## src/rtl/mult_pkg.sv

```systemverilog
// Shared types and helpers for the sequential 8x8 multiplier built on a 4x4 core.
package mult_pkg;

  typedef enum logic [1:0] {
    IDLE = 2'd0,
    MUL  = 2'd1,
    DONE = 2'd2
  } state_e;

  localparam int MULT_STEPS = 4;

  // Weight of each nibble partial product: lo*lo, lo*hi, hi*lo, hi*hi.
  function automatic logic [3:0] step_shift(input logic [1:0] step);
    case (step)
      2'd0:    step_shift = 4'd0;
      2'd1:    step_shift = 4'd4;
      2'd2:    step_shift = 4'd4;
      default: step_shift = 4'd8;
    endcase
  endfunction

endpackage

```

## src/rtl/multiplier.sv

```systemverilog
// Combinational 4x4 unsigned multiplier (shift-and-add of the B bits).
module multiplier (
  input  logic [3:0] A,
  input  logic [3:0] B,
  output logic [7:0] Sum
);

  always_comb begin
    Sum = '0;
    for (int i = 0; i < 4; i++) begin
      if (B[i]) Sum = Sum + ({4'b0, A} << i);
    end
  end

endmodule

```

## src/rtl/mult8_seq.sv

```systemverilog
// Sequential 8x8 multiplier: one shared 4x4 multiplier, four accumulate steps,
// valid/ready handshakes on operand and result sides.
module mult8_seq
  import mult_pkg::*;
(
  input  logic        clk,
  input  logic        rst_n,
  input  logic        in_valid,
  output logic        in_ready,
  input  logic [7:0]  a,
  input  logic [7:0]  b,
  output logic        out_valid,
  input  logic        out_ready,
  output logic [15:0] product,
  output logic        busy
);

  localparam logic [1:0] STEP_LAST = 2'(MULT_STEPS - 1);

  state_e      state_q, state_d;
  logic [1:0]  step_q, step_d;
  logic [7:0]  a_q, a_d, b_q, b_d;
  logic [15:0] acc_q, acc_d;
  logic [3:0]  mul_a, mul_b;
  logic [7:0]  pp;

  // step[1] picks the a nibble, step[0] the b nibble.
  assign mul_a = step_q[1] ? a_q[7:4] : a_q[3:0];
  assign mul_b = step_q[0] ? b_q[7:4] : b_q[3:0];

  multiplier u_mul (
    .A   (mul_a),
    .B   (mul_b),
    .Sum (pp)
  );

  always_ff @(posedge clk or negedge rst_n) begin
    if (!rst_n) state_q <= IDLE;
    else        state_q <= state_d;
  end

  always_comb begin
    state_d = state_q;
    case (state_q)
      IDLE:    if (in_valid)            state_d = MUL;
      MUL:     if (step_q == STEP_LAST) state_d = DONE;
      DONE:    if (out_ready)           state_d = IDLE;
      default:                          state_d = IDLE;
    endcase
  end

  always_comb begin
    in_ready  = (state_q == IDLE);
    out_valid = (state_q == DONE);
    busy      = (state_q != IDLE);
  end

  always_comb begin
    a_d    = a_q;
    b_d    = b_q;
    acc_d  = acc_q;
    step_d = step_q;
    case (state_q)
      IDLE: begin
        if (in_valid) begin
          a_d    = a;
          b_d    = b;
          acc_d  = '0;
          step_d = '0;
        end
      end
      MUL: begin
        acc_d  = acc_q + ({8'b0, pp} << step_shift(step_q));
        step_d = step_q + 2'd1;
      end
      default: ;
    endcase
  end

  always_ff @(posedge clk or negedge rst_n) begin
    if (!rst_n) begin
      step_q <= '0;
      a_q    <= '0;
      b_q    <= '0;
      acc_q  <= '0;
    end else begin
      step_q <= step_d;
      a_q    <= a_d;
      b_q    <= b_d;
      acc_q  <= acc_d;
    end
  end

  assign product = acc_q;

endmodule

```

## config.mk

```make
export PLATFORM = asap7
export DESIGN_NAME = mult8_seq
export DESIGN_NICKNAME = d
export VERILOG_FILES = /design/src/rtl/mult_pkg.sv /design/src/rtl/multiplier.sv /design/src/rtl/mult8_seq.sv
export SDC_FILE = /design/constraint.sdc
export NUM_CORES = 1
export LEC_CHECK = 0
export BUFFER_PORTS_ARGS = -buffer_cell BUFx4_ASAP7_75t_R
export CAP_MARGIN = 20
export CORE_UTILIZATION = 48
export CORNER = BC
export CTS_BUF_LIST = BUFx4_ASAP7_75t_R
export CTS_CLUSTER_DIAMETER = 15
export DETAILED_ROUTE_END_ITERATION = 8
export PLACE_DENSITY = 0.77
export SLEW_MARGIN = 15
export SYNTH_ARGS = -nofsm -noshare
export SYNTH_HDL_FRONTEND = slang
export SYNTH_SLANG_ARGS = --single-unit
```

## constraint.sdc

```tcl
# times in ps, capacitances in fF
create_clock -name clk -period 840 [get_ports clk]
set_input_delay 168 -clock clk [delete_from_list [all_inputs] [get_ports clk]]
set_output_delay 168 -clock clk [all_outputs]
set_load 0.5 [all_outputs]
```

# ---- Yosys cells after proc, flatten, opt, wreduce, memory -nomap -nowiden
# Cells that the tools add are included.
# W data, S select, Z words.
dict set report totals {
  register_bits 36
  out_inout_bits 19
}
dict set report classes {
  addsub 5
  eq_ne 8
  shifts 1
  muxes 16
  reduce_logical 8
}
# op count
set ops {}
lappend ops {{$pmux W16 S2} 1}
lappend ops {{$mux W8} 3}
lappend ops {{$add A16 B16 Y16} 1}
lappend ops {{$mux W16} 1}
lappend ops {{$mux W4} 4}
lappend ops {{$shl A8 B4 Y16} 1}
lappend ops {{$add A8 B5 Y8} 1}
lappend ops {{$add A8 B6 Y8} 1}
lappend ops {{$add A8 B7 Y8} 1}
lappend ops {{$mux W2} 4}
lappend ops {{$pmux W4 S2} 1}
lappend ops {{$eq A2 B2 Y1 const B} 3}
lappend ops {{$pmux W2 S3} 1}
lappend ops {{$eq A2 B1 Y1 const B} 2}
lappend ops {{$logic_not A2 Y1} 2}
lappend ops {{$ne A2 B2 Y1 const B} 2}
lappend ops {{$pmux W2 S2} 1}
lappend ops {{$reduce_and A2 Y1} 2}
lappend ops {{$reduce_bool A2 Y1} 2}
lappend ops {{$reduce_and A3 Y1} 1}
lappend ops {{$add A2 B1 Y2 const B} 1}
lappend ops {{$ne A2 B1 Y1 const B} 1}
lappend ops {{$reduce_or A2 Y1} 1}

# ---- Depth between registers and ports, before layout
# Gate-level depths: netlist (run 1).
dict set report depth {
  word_depth 11
  ltp_mapped 28
  ltp_nobuf 26
}

# ---- By module
# A second synthesis (run 1) with hierarchy kept.
dict set report hier_totals {
  hier_cells 440
  hier_area_um2 55.098
}
# module instances cells_per_inst area_each_um2
set modules_own_cells {}
lappend modules_own_cells {mult8_seq 1 347 45.402}
lappend modules_own_cells {multiplier 1 93 9.696}

# ---- Worst setup path after synthesis (run 1)
# OpenSTA, ideal clock, no wires.
dict set report synth_timing {
  path_type {flip-flop to flip-flop}
  startpoint {register step_q[1]}
  endpoint {register acc_q[11] (netlist: product[11])}
  setup_ps 14.9
  arrival_time_ps 616.9
  t_required_ps 825.1
  slack_ps 208.2
  stages_incl_launch_ff 29
  cell_sequence {DFFASRHQNx1 BUFx6f AND2x4 AO21x1 BUFx6f INVx8 AO21x2 AOI211x1 NOR2x1 FAx1 FAx1 INVx1 OA211x2 AOI21x1 FAx1 INVx1 FAx1 INVx1 OA211x2 OR3x1 OR4x1 OA21x2 AO31x2 AND5x1 OR4x1 AND2x2 OA21x2 XOR2x2 AO32x1}
}
dict set report synth_between {
  elab_chain_cells 11
  elab_cells_between_ends 17
  cone_classes {add/sub: 4; eq/ne: 2; shift: 1; mux: 8; reduce/logical: 2}
}
# element line_no
set synth_rtl {}
lappend synth_rtl {{start: declaration} mult8_seq.sv:21} ;# logic [1:0] step_q, step_d;
lappend synth_rtl {{start signal: assignment} mult8_seq.sv:87} ;# step_q <= step_d;
lappend synth_rtl {{$mux W4} mult8_seq.sv:28} ;# assign mul_a = step_q[1] ? a_q[7:4] : a_q[3:0];
lappend synth_rtl {{$mux W4} multiplier.sv:11} ;# if (B[i]) Sum = Sum + ({4'b0, A} << i);
lappend synth_rtl {{$add A8 B5 Y8} multiplier.sv:11}
lappend synth_rtl {{$mux W8} multiplier.sv:11}
lappend synth_rtl {{$add A8 B6 Y8} multiplier.sv:11}
lappend synth_rtl {{$mux W8} multiplier.sv:11}
lappend synth_rtl {{$add A8 B7 Y8} multiplier.sv:11}
lappend synth_rtl {{$mux W8} multiplier.sv:11}
lappend synth_rtl {{$shl A8 B4 Y16 (*)} mult8_seq.sv:73} ;# acc_d = acc_q + ({8'b0, pp} << step_shift(step_q));
lappend synth_rtl {{$add A16 B16 Y16 (*)} mult8_seq.sv:73}
lappend synth_rtl {{$pmux W16 S2 (*)} mult8_seq.sv:63} ;# case (state_q)
lappend synth_rtl {{end signal: assignment} mult8_seq.sv:85} ;# acc_q <= '0;
lappend synth_rtl {{end signal: assignment} mult8_seq.sv:90} ;# acc_q <= acc_d;
lappend synth_rtl {{end: declaration} mult8_seq.sv:23} ;# logic [15:0] acc_q, acc_d;
# Mark *: on every way between the ends. The rest lies on a longest branch, timed or not. The select of a mux whose other input is x is not followed.
# A chain may end at the register's enable or synchronous reset.

# ---- Final worst setup path (run 1)
dict set report layout_timing {
  startpoint {register step_q[1]}
  endpoint {register acc_q[15] (netlist: product[15])}
}
# The elaborated chain is that of the path after synthesis.

==> metrics.log, run 1 <==
[metrics] run status: completed
[metrics] Tmin final: 728 ps
[metrics] final design area excluding fillers: 59.8 sq um
[metrics] clock-pin slew reported for the worst setup and hold paths after clock tree synthesis: 18 ps
[metrics] distinct cell type count after synthesis: 46
[metrics] clock buffer depth: 2
[metrics] CTS tree: done
[metrics] final max-slew violation count: 0
[metrics] cts-stage hold buffer count: 0
[metrics] Floorplan Core Area: 107 sq um
[metrics] leading cell type by number of instances after synthesis: AO21x1
[metrics] startpoint of the worst register-to-register path: step_q[1]
[metrics] Synth Flop Type: DFFASRHQNx1
[metrics] unrepaired setup endpoints after global routing: false
[metrics] count of buffers from port buffering: 38
[metrics] pin count of the biggest net entering global routing: 37
[metrics] endpoint of the worst register-to-register path: product[15]
[metrics] Setup CP Type: reg2reg
[metrics] Sum Neg Setup Slack: 0 ps
[metrics] overall die height: 12.5 um
[metrics] launching element type of the critical path: register
[metrics] DR vias/cell: 7.61
[metrics] die area: 157 sq um
[metrics] Min-Delay Path Depth: 1
[metrics] placer congestion estimate: 0.606
[metrics] Synth top cells by count: 50 x AO21x1, 36 x DFFASRHQNx1, 33 x INVx1, 29 x AND2x2, 22 x NOR2x1
[metrics] final global-route overflow total: 0
[metrics] Setup Skew: a little under 3 ps
[metrics] async set-or-reset flop fraction in the synthesized netlist: 100%
[metrics] htree depth: 2
[metrics] minimum setup slack among reg-to-reg paths: 112 ps
[metrics] fraction of the yosys area taken by sequential cells: 25.6%
[metrics] total clock buffers created by CTS: 5
[metrics] Tightest Hold Check Type: reg2reg
[metrics] required time reported for the critical path endpoint: ~870 ps
[metrics] data arrival time of the critical path: 757 ps
[metrics] clock latency at the later pin of the worst-skew pair: 43 ps
[metrics] Worst Min Path Start: product[4]
[metrics] number of storage elements in the synthesis netlist: 36
[metrics] number of max-capacitance violations reported: 0
[metrics] f_max: 1370 MHz
[metrics] post-route antenna net violation count: 0
[metrics] summed instance area of the synthesized netlist: around 53 sq um
[metrics] detail-routed net length per standard cell: around 2.1 um
[metrics] worst r2r path cells: 26
[metrics] number of detailed-route iterations in the first pass: 4
[metrics] number of setup violations in the final report: 0
[metrics] worst-path fanout max: 11
[metrics] synthesized area per cell: 0.127 sq um
[metrics] worst hold path endpoint: product[4]
[metrics] share of Yosys cell area claimed by the top area cell type: about 26%
[metrics] fraction of layout instances using a drive strength above 1: between 30% and 40%
[metrics] CTS root buffer: BUFx4
[metrics] final hold slack: 45.3 ps
[metrics] cell taking the most area after synthesis: DFFASRHQNx1
[metrics] wire length reported by the detailed router: 1160 um
[metrics] global router's overall resource usage: 9.39%
[metrics] launch point of the worst path: step_q[1]
[metrics] Post-CTS Repair Setup Buffers: 0
[metrics] initial cell density of the core: between 40% and 50%
[metrics] vias: about 4200
[metrics] via count of the first global-routing pass: roughly 3900
[metrics] number of gates resized after cts: 0
[metrics] final net count: 507
[metrics] Yosys warnings: 1
[metrics] post-route fraction of the period consumed by the critical path: between 80% and 90%
[metrics] die width: ~13 um
[metrics] Iteration-0 DRC Markers: around 110
[metrics] DP HPWL: 907 um
[metrics] relative slew slack: between 30% and 40%
[metrics] final-report hold violation count: 0
[metrics] first-pass GRT wire length: 1890 um
[metrics] total number of placement rows: 38
[metrics] transition time of the tightest slew-check pin: 209 ps
[metrics] most area-consuming cells after synthesis: DFFASRHQNx1 26%, AO21x1 8.2%, AND2x2 4.8%
[metrics] layout overhead on the synthesized area: 12.3%
[metrics] antenna diode count: 0
[metrics] DRC violation count after routing: 0
[metrics] placed cell areas: approximately 59 sq um
[metrics] number of instances in the synthesized netlist: 420
[metrics] Boundary Pins: 39
[metrics] critical path endpoint category: register
[metrics] CTS sink count: 36
==> cells in the final DEF, fill, tap and decap left out, types with 13 or more instances in the layout <==
cell         synthesis  layout
AND2x2              29      29
AO21x1              50      50
AO32x1              15      15
BUFx4                0      43
DFFASRHQNx1         36      36
INVx1               33      33
NAND2x1             20      20
NOR2x1              22      22
OA21x2              18      18
OAI21x1             13      13
OR3x1               19      19
OR4x1               15      15
TIEHIx1              1      36
==> registers in the layout (all words and copies together), names as in the netlist <==
name	flops
b_q	8
product	16
state_q	2
a_q	8
step_q	2
==> worst max-delay path by stage <==
stage,end,depth (start not counted)
after global placement,product[15],26
after global routing,product[15],26
final,product[15],26
after floorplan,product[11],28
after CTS,product[15],26
after detailed placement,product[15],26
==> metrics by stage <==
stage / std cells / setup WS [ps] / util [%]
CTS: 555 / 118 / 55.6
detailed placement: 548 / 123 / 55.1
global route: 555 / 89.4 / 55.6
finish: 555 / 112 / 55.6
floorplan: 455 / 208 / -
global placement: 548 / 133 / 55.1
==> logic make-up after synthesis <==
family | count (synthesis) | share of synthesized area, %
AO/OA/AOI/OAI | 142 | 30.8
XOR/XNOR | 20 | 6.10
adder cells (fa/ha/maj) | 12 | 4.05
buffers and inverters | 57 | 6.43
flip-flops | 36 | 25.6
other | 1 | 0.0821
AND/OR/NAND/NOR | 152 | 26.9
==> worst max-delay path, cell delays in order, from the launching register on <==
cell	delay [ps]
DFFASRHQNx1	73
INVx1	38
AO21x1	48
INVx8	14
AO21x2	22
AOI211x1	34
NOR2x1	20
FAx1	22
FAx1	61
INVx1	9
OA211x2	24
AOI21x1	11
FAx1	21
INVx1	12
FAx1	31
INVx1	20
OA211x2	37
OR3x1	27
OR4x1	28
AND3x1	11
OA211x2	31
OR2x2	22
AO221x1	23
AO22x2	25
OA21x2	20
XNOR2x2	19
OAI21x1	8
==> metal layers <==
layer | track usage [%] | wire length [um]
M2 | 21.2 | 388
M3 | 19.8 | 614
M4 | 2.55 | 136
M5 | 1.99 | 24
M6 | 0 | 0
M7 | 0 | 0
==> layout make-up <==
| cell class | count | area [sq um] |
|---|---|---|
| clock buffer | 5 | 0.510 |
| clock inverter | 2 | 0.117 |
| fill | 582 | 47.7 |
| inverter | 36 | 1.71 |
| multi-input combinational | 326 | 36.2 |
| sequential | 36 | 13.6 |
| tap | 76 | 2.22 |
| tie | 36 | 1.57 |
| timing repair buffer | 38 | 3.88 |
Power of run 1 is not shown: default switching activity piles up to over one toggle a cycle in this logic, so the estimate is an artifact.
==> run 2: changes to the inputs <==
- PLACE_DENSITY: 0.77 -> 0.76
- SYNTH_HIERARCHICAL: not set -> 1
- SYNTH_MINIMUM_KEEP_SIZE: not set -> 0
==> run 2 against run 1 <==
Against the previous run:
- clock skew fell by 0.46 ps
- cell area grew 1.9%
- cell count increased by 3.2%
- critical path depth fell by 3
- first-iteration DRC count decreased by 50%
- synthesized cell count increased by 4.8%
==> metrics.log, run 2 <==
[metrics] Tightest Hold Check Type: reg2reg (unchanged)
[metrics] clock-pin slew reported for the worst setup and hold paths after clock tree synthesis: 19 ps (was 18 ps)
[metrics] global router's overall resource usage: 7.95% (was 9.39%)
[metrics] Sum Neg Setup Slack: 0 ps (unchanged)
[metrics] f_max: 1560 MHz (was 1370 MHz)
[metrics] critical path endpoint category: register (unchanged)
[metrics] DR vias/cell: 7.02 (was 7.61)
[metrics] number of setup violations in the final report: 0 (unchanged)
[metrics] Floorplan Core Area: 112 sq um (was 107 sq um)
[metrics] leading cell type by number of instances after synthesis: AO21x1 (unchanged)
[metrics] relative slew slack: 36.3% (was 34.6%)
[metrics] final net count: 517 (was 507)
[metrics] fraction of the yosys area taken by sequential cells: 24.8% (was 25.6%)
[metrics] htree depth: 2 (unchanged)
[metrics] run status: completed (unchanged)
[metrics] Yosys warnings: 33 (was 1)
[metrics] final design area excluding fillers: 61.0 sq um (was 59.8 sq um)
[metrics] number of detailed-route iterations in the first pass: 4 (unchanged)
[metrics] antenna diode count: 0 (unchanged)
[metrics] CTS sink count: 36 (unchanged)
[metrics] max incr delay on CP: 64 ps (was 73 ps)
[metrics] worst-path fanout max: 12 (was 11)
[metrics] Critical Path, Cell by Cell: AND2x2, AOI21x1, AO21x1, NAND2x1, AO22x1, AO32x1, FAx1, XNOR2x2, AND2x2, XNOR2x2, FAx1, FAx1, NAND2x1, OAI21x1, AND2x2, AO21x1, AOI21x1, XNOR2x2, OR5x1, OA211x2, OR3x1, AOI211x1, OR3x1
[metrics] number of storage elements in the synthesis netlist: 36 (unchanged)
[metrics] clock buffer depth: 2 (unchanged)
[metrics] clock latency at the later pin of the worst-skew pair: 43 ps (about the same)
[metrics] layout overhead on the synthesized area: 10.6% (was 12.3%)
[metrics] Worst Min Path Start: a_q[1] (was product[4])
[metrics] data arrival time of the critical path: 672 ps (was 757 ps)
[metrics] Post-CTS Repair Setup Buffers: 0 (unchanged)
[metrics] sum of M3 wire segment lengths after detailed routing: 538 um (was 614 um)
[metrics] post-route antenna net violation count: 0 (unchanged)
[metrics] Core Util, Final: 54.4% (was 55.6%)
[metrics] unrepaired setup endpoints after global routing: false (unchanged)
[metrics] detail-routed net length per standard cell: 1.84 um (was 2.10 um)
[metrics] final global-route overflow total: 0 (unchanged)
[metrics] number of gates resized after cts: 0 (unchanged)
[metrics] launching element type of the critical path: register (unchanged)
[metrics] Tmin final: 640 ps (was 728 ps)
[metrics] summed instance area of the synthesized netlist: 55.1 sq um (was 53.3 sq um)
[metrics] wire length reported by the detailed router: 1050 um (was 1160 um)
[metrics] Synth Flop Type: DFFASRHQNx1 (unchanged)
[metrics] final max-slew violation count: 0 (unchanged)
[metrics] final-report hold violation count: 0 (unchanged)
[metrics] Synth top cells by count: 46 x AO21x1, 36 x DFFASRHQNx1, 34 x INVx1, 33 x AND2x2, 28 x NOR2x1 (was 50 x AO21x1, 36 x DFFASRHQNx1, 33 x INVx1, 29 x AND2x2, 22 x NOR2x1)
[metrics] endpoint of the worst register-to-register path: product[15] (unchanged)
[metrics] required time reported for the critical path endpoint: 872 ps (was 869 ps)
[metrics] distinct cell type count after synthesis: 44 (was 46)
[metrics] most frequent standard cell in the layout excluding fill and tap cells: AO21x1 (unchanged)
[metrics] die area: 162 sq um (was 157 sq um)
[metrics] die width: 12.7 um (was 12.5 um)
[metrics] DRC violation count after routing: 0 (unchanged)
[metrics] CTS tree: done (unchanged)
[metrics] initial cell density of the core: 49.2% (was 49.6%)
[metrics] total clock buffers created by CTS: 5 (unchanged)
[metrics] flip-flop count of the largest register after layout: 16 (unchanged)
[metrics] fraction of layout instances using a drive strength above 1: 34.5% (was 32.4%)
[metrics] total number of placement rows: 39 (was 38)
[metrics] transition time of the tightest slew-check pin: 204 ps (was 209 ps)
[metrics] synthesized area per cell: 0.125 sq um (was 0.127 sq um)
[metrics] Crit path max-delay family: compound AO/OA/AOI/OAI gates (unchanged)
[metrics] Iteration-0 DRC Markers: 55 (was 109)
[metrics] Boundary Pins: 39 (unchanged)
[metrics] Setup Skew: 2.52 ps (was 2.98 ps)
[metrics] number of instances in the synthesized netlist: 440 (was 420)
[metrics] crit path buf inv count: 0 (was 5)
[metrics] total routed wire length on the M2 layer: 401 um (was 388 um)
[metrics] via count of the first global-routing pass: 3800 (was 3925)
[metrics] worst r2r path cells: 23 (was 26)
[metrics] Filler cells: 589 (was 582)
[metrics] async set-or-reset flop fraction in the synthesized netlist: 100% (unchanged)
[metrics] most area-consuming cells after synthesis: DFFASRHQNx1 25%, AO21x1 7.3%, XNOR2x2 5.5% (was DFFASRHQNx1 26%, AO21x1 8.2%, AND2x2 4.8%)
[metrics] startpoint of the worst register-to-register path: step_q[1] (unchanged)
[metrics] placer congestion estimate: 0.560 (was 0.606)
[metrics] count of buffers from port buffering: 38 (unchanged)
[metrics] cts-stage hold buffer count: 0 (unchanged)
[metrics] leading cell types in the layout, fill and taps excluded: 46 x AO21x1, 43 x BUFx4, 36 x DFFASRHQNx1, 36 x TIEHIx1, 34 x INVx1 (was 50 x AO21x1, 43 x BUFx4, 36 x DFFASRHQNx1, 36 x TIEHIx1, 33 x INVx1)
[metrics] first-pass GRT wire length: 1730 um (was 1890 um)
[metrics] number of max-capacitance violations reported: 0 (unchanged)
[metrics] post-route fraction of the period consumed by the critical path: 76.2% (was 86.7%)
[metrics] Setup CP Type: reg2reg (unchanged)
[metrics] M4 wire len: 94 um (was 136 um)
[metrics] worst hold path endpoint: a_q[1] (was product[4])
[metrics] placed cell areas: 60.0 sq um (was 59.2 sq um)
[metrics] cell taking the most area after synthesis: DFFASRHQNx1 (unchanged)
[metrics] vias: 4022 (was 4222)
[metrics] CTS root buffer: BUFx4 (unchanged)
[metrics] pin count of the biggest net entering global routing: 37 (unchanged)
[metrics] minimum setup slack among reg-to-reg paths: 200 ps (was 112 ps)
[metrics] DP HPWL: 828 um (was 907 um)
[metrics] slowest cell on the critical path: DFFASRHQNx1 (unchanged)
[metrics] Min-Delay Path Depth: 2 (was 1)
[metrics] share of Yosys cell area claimed by the top area cell type: 24.8% (was 25.6%)
[metrics] overall die height: 12.7 um (was 12.5 um)
run 2: cell types whose count changed after synthesis, sizes merged, moves of 6 or more:
| cell | before | now |
|---|---|---|
| AND3 | 13 | 27 |
| OR4 | 15 | 4 |
| NAND2 | 20 | 28 |
| BUF | 21 | 28 |
| XNOR2 | 12 | 20 |
| AND4 | 10 | 3 |
| NOR2 | 22 | 28 |
run 2: cell families after synthesis:
logic type	synth area share [%]
other	0.0794
adder cells (fa/ha/maj)	2.54
flip-flops	24.8
buffers and inverters	8.55
XOR/XNOR	7.30
AND/OR/NAND/NOR	27.3
AO/OA/AOI/OAI	29.5
run 2: tightest hold or removal path: cells and delay by family, from the launching register on:
family,cells,cell delay (ps)
DFF,1,42
AOI/OAI and AO/OA,1,13
and+or+nand+nor,1,10
run 2: layer usage:
metal | track usage (%) | share of wire (%) | up-vias
M7 | 0 | 0 | -
M6 | 0 | 0 | 0
M5 | 1.51 | 1.6 | 0
M4 | 2.22 | 8.9 | 18
M3 | 16.8 | 51 | 187
M2 | 18.1 | 38 | 2206
M1 | - | - | 1611
run 2: final cells by class:
cell class                      instances  area [sq um]  area share (%)
Clock buffer                            5         0.510           0.837
Clock inverter                          3         0.467           0.765
Inverter                               37          1.74            2.85
Multi-Input combinational cell        338          36.7            60.2
Sequential cell                        36          13.6            22.4
Tap cell                               78          2.27            3.73
Tie cell                               36          1.57            2.58
Timing Repair Buffer                   40          4.05            6.65
run 2: metrics by stage:
| step | hold WS [ps] | setup WS, ps | cells |
|---|---|---|---|
| after floorplan | 49.6 | 210 | 475 |
| after global routing | 53.2 | 180 | 573 |
| final | 51.7 | 200 | 573 |
| after global placement | 51.7 | 214 | 565 |
| after CTS | 52.0 | 202 | 573 |
| after detailed placement | 51.5 | 204 | 565 |
run 2: how the worst max path moves through the flow:
| stage | from | endpoint | depth (start not counted) | slack (ps) |
|---|---|---|---|---|
| 4_1_cts | step_q[1] | product[15] | 23 | 202 |
| 2_1_floorplan | step_q[1] | product[15] | 27 | 210 |
| 5_1_grt | step_q[1] | product[15] | 23 | 180 |
| 6_report | step_q[1] | product[15] | 23 | 200 |
| 3_3_place_gp | step_q[1] | product[15] | 23 | 214 |
| 3_5_place_dp | step_q[1] | product[15] | 23 | 204 |
Power of run 2 is left out for the same reason.
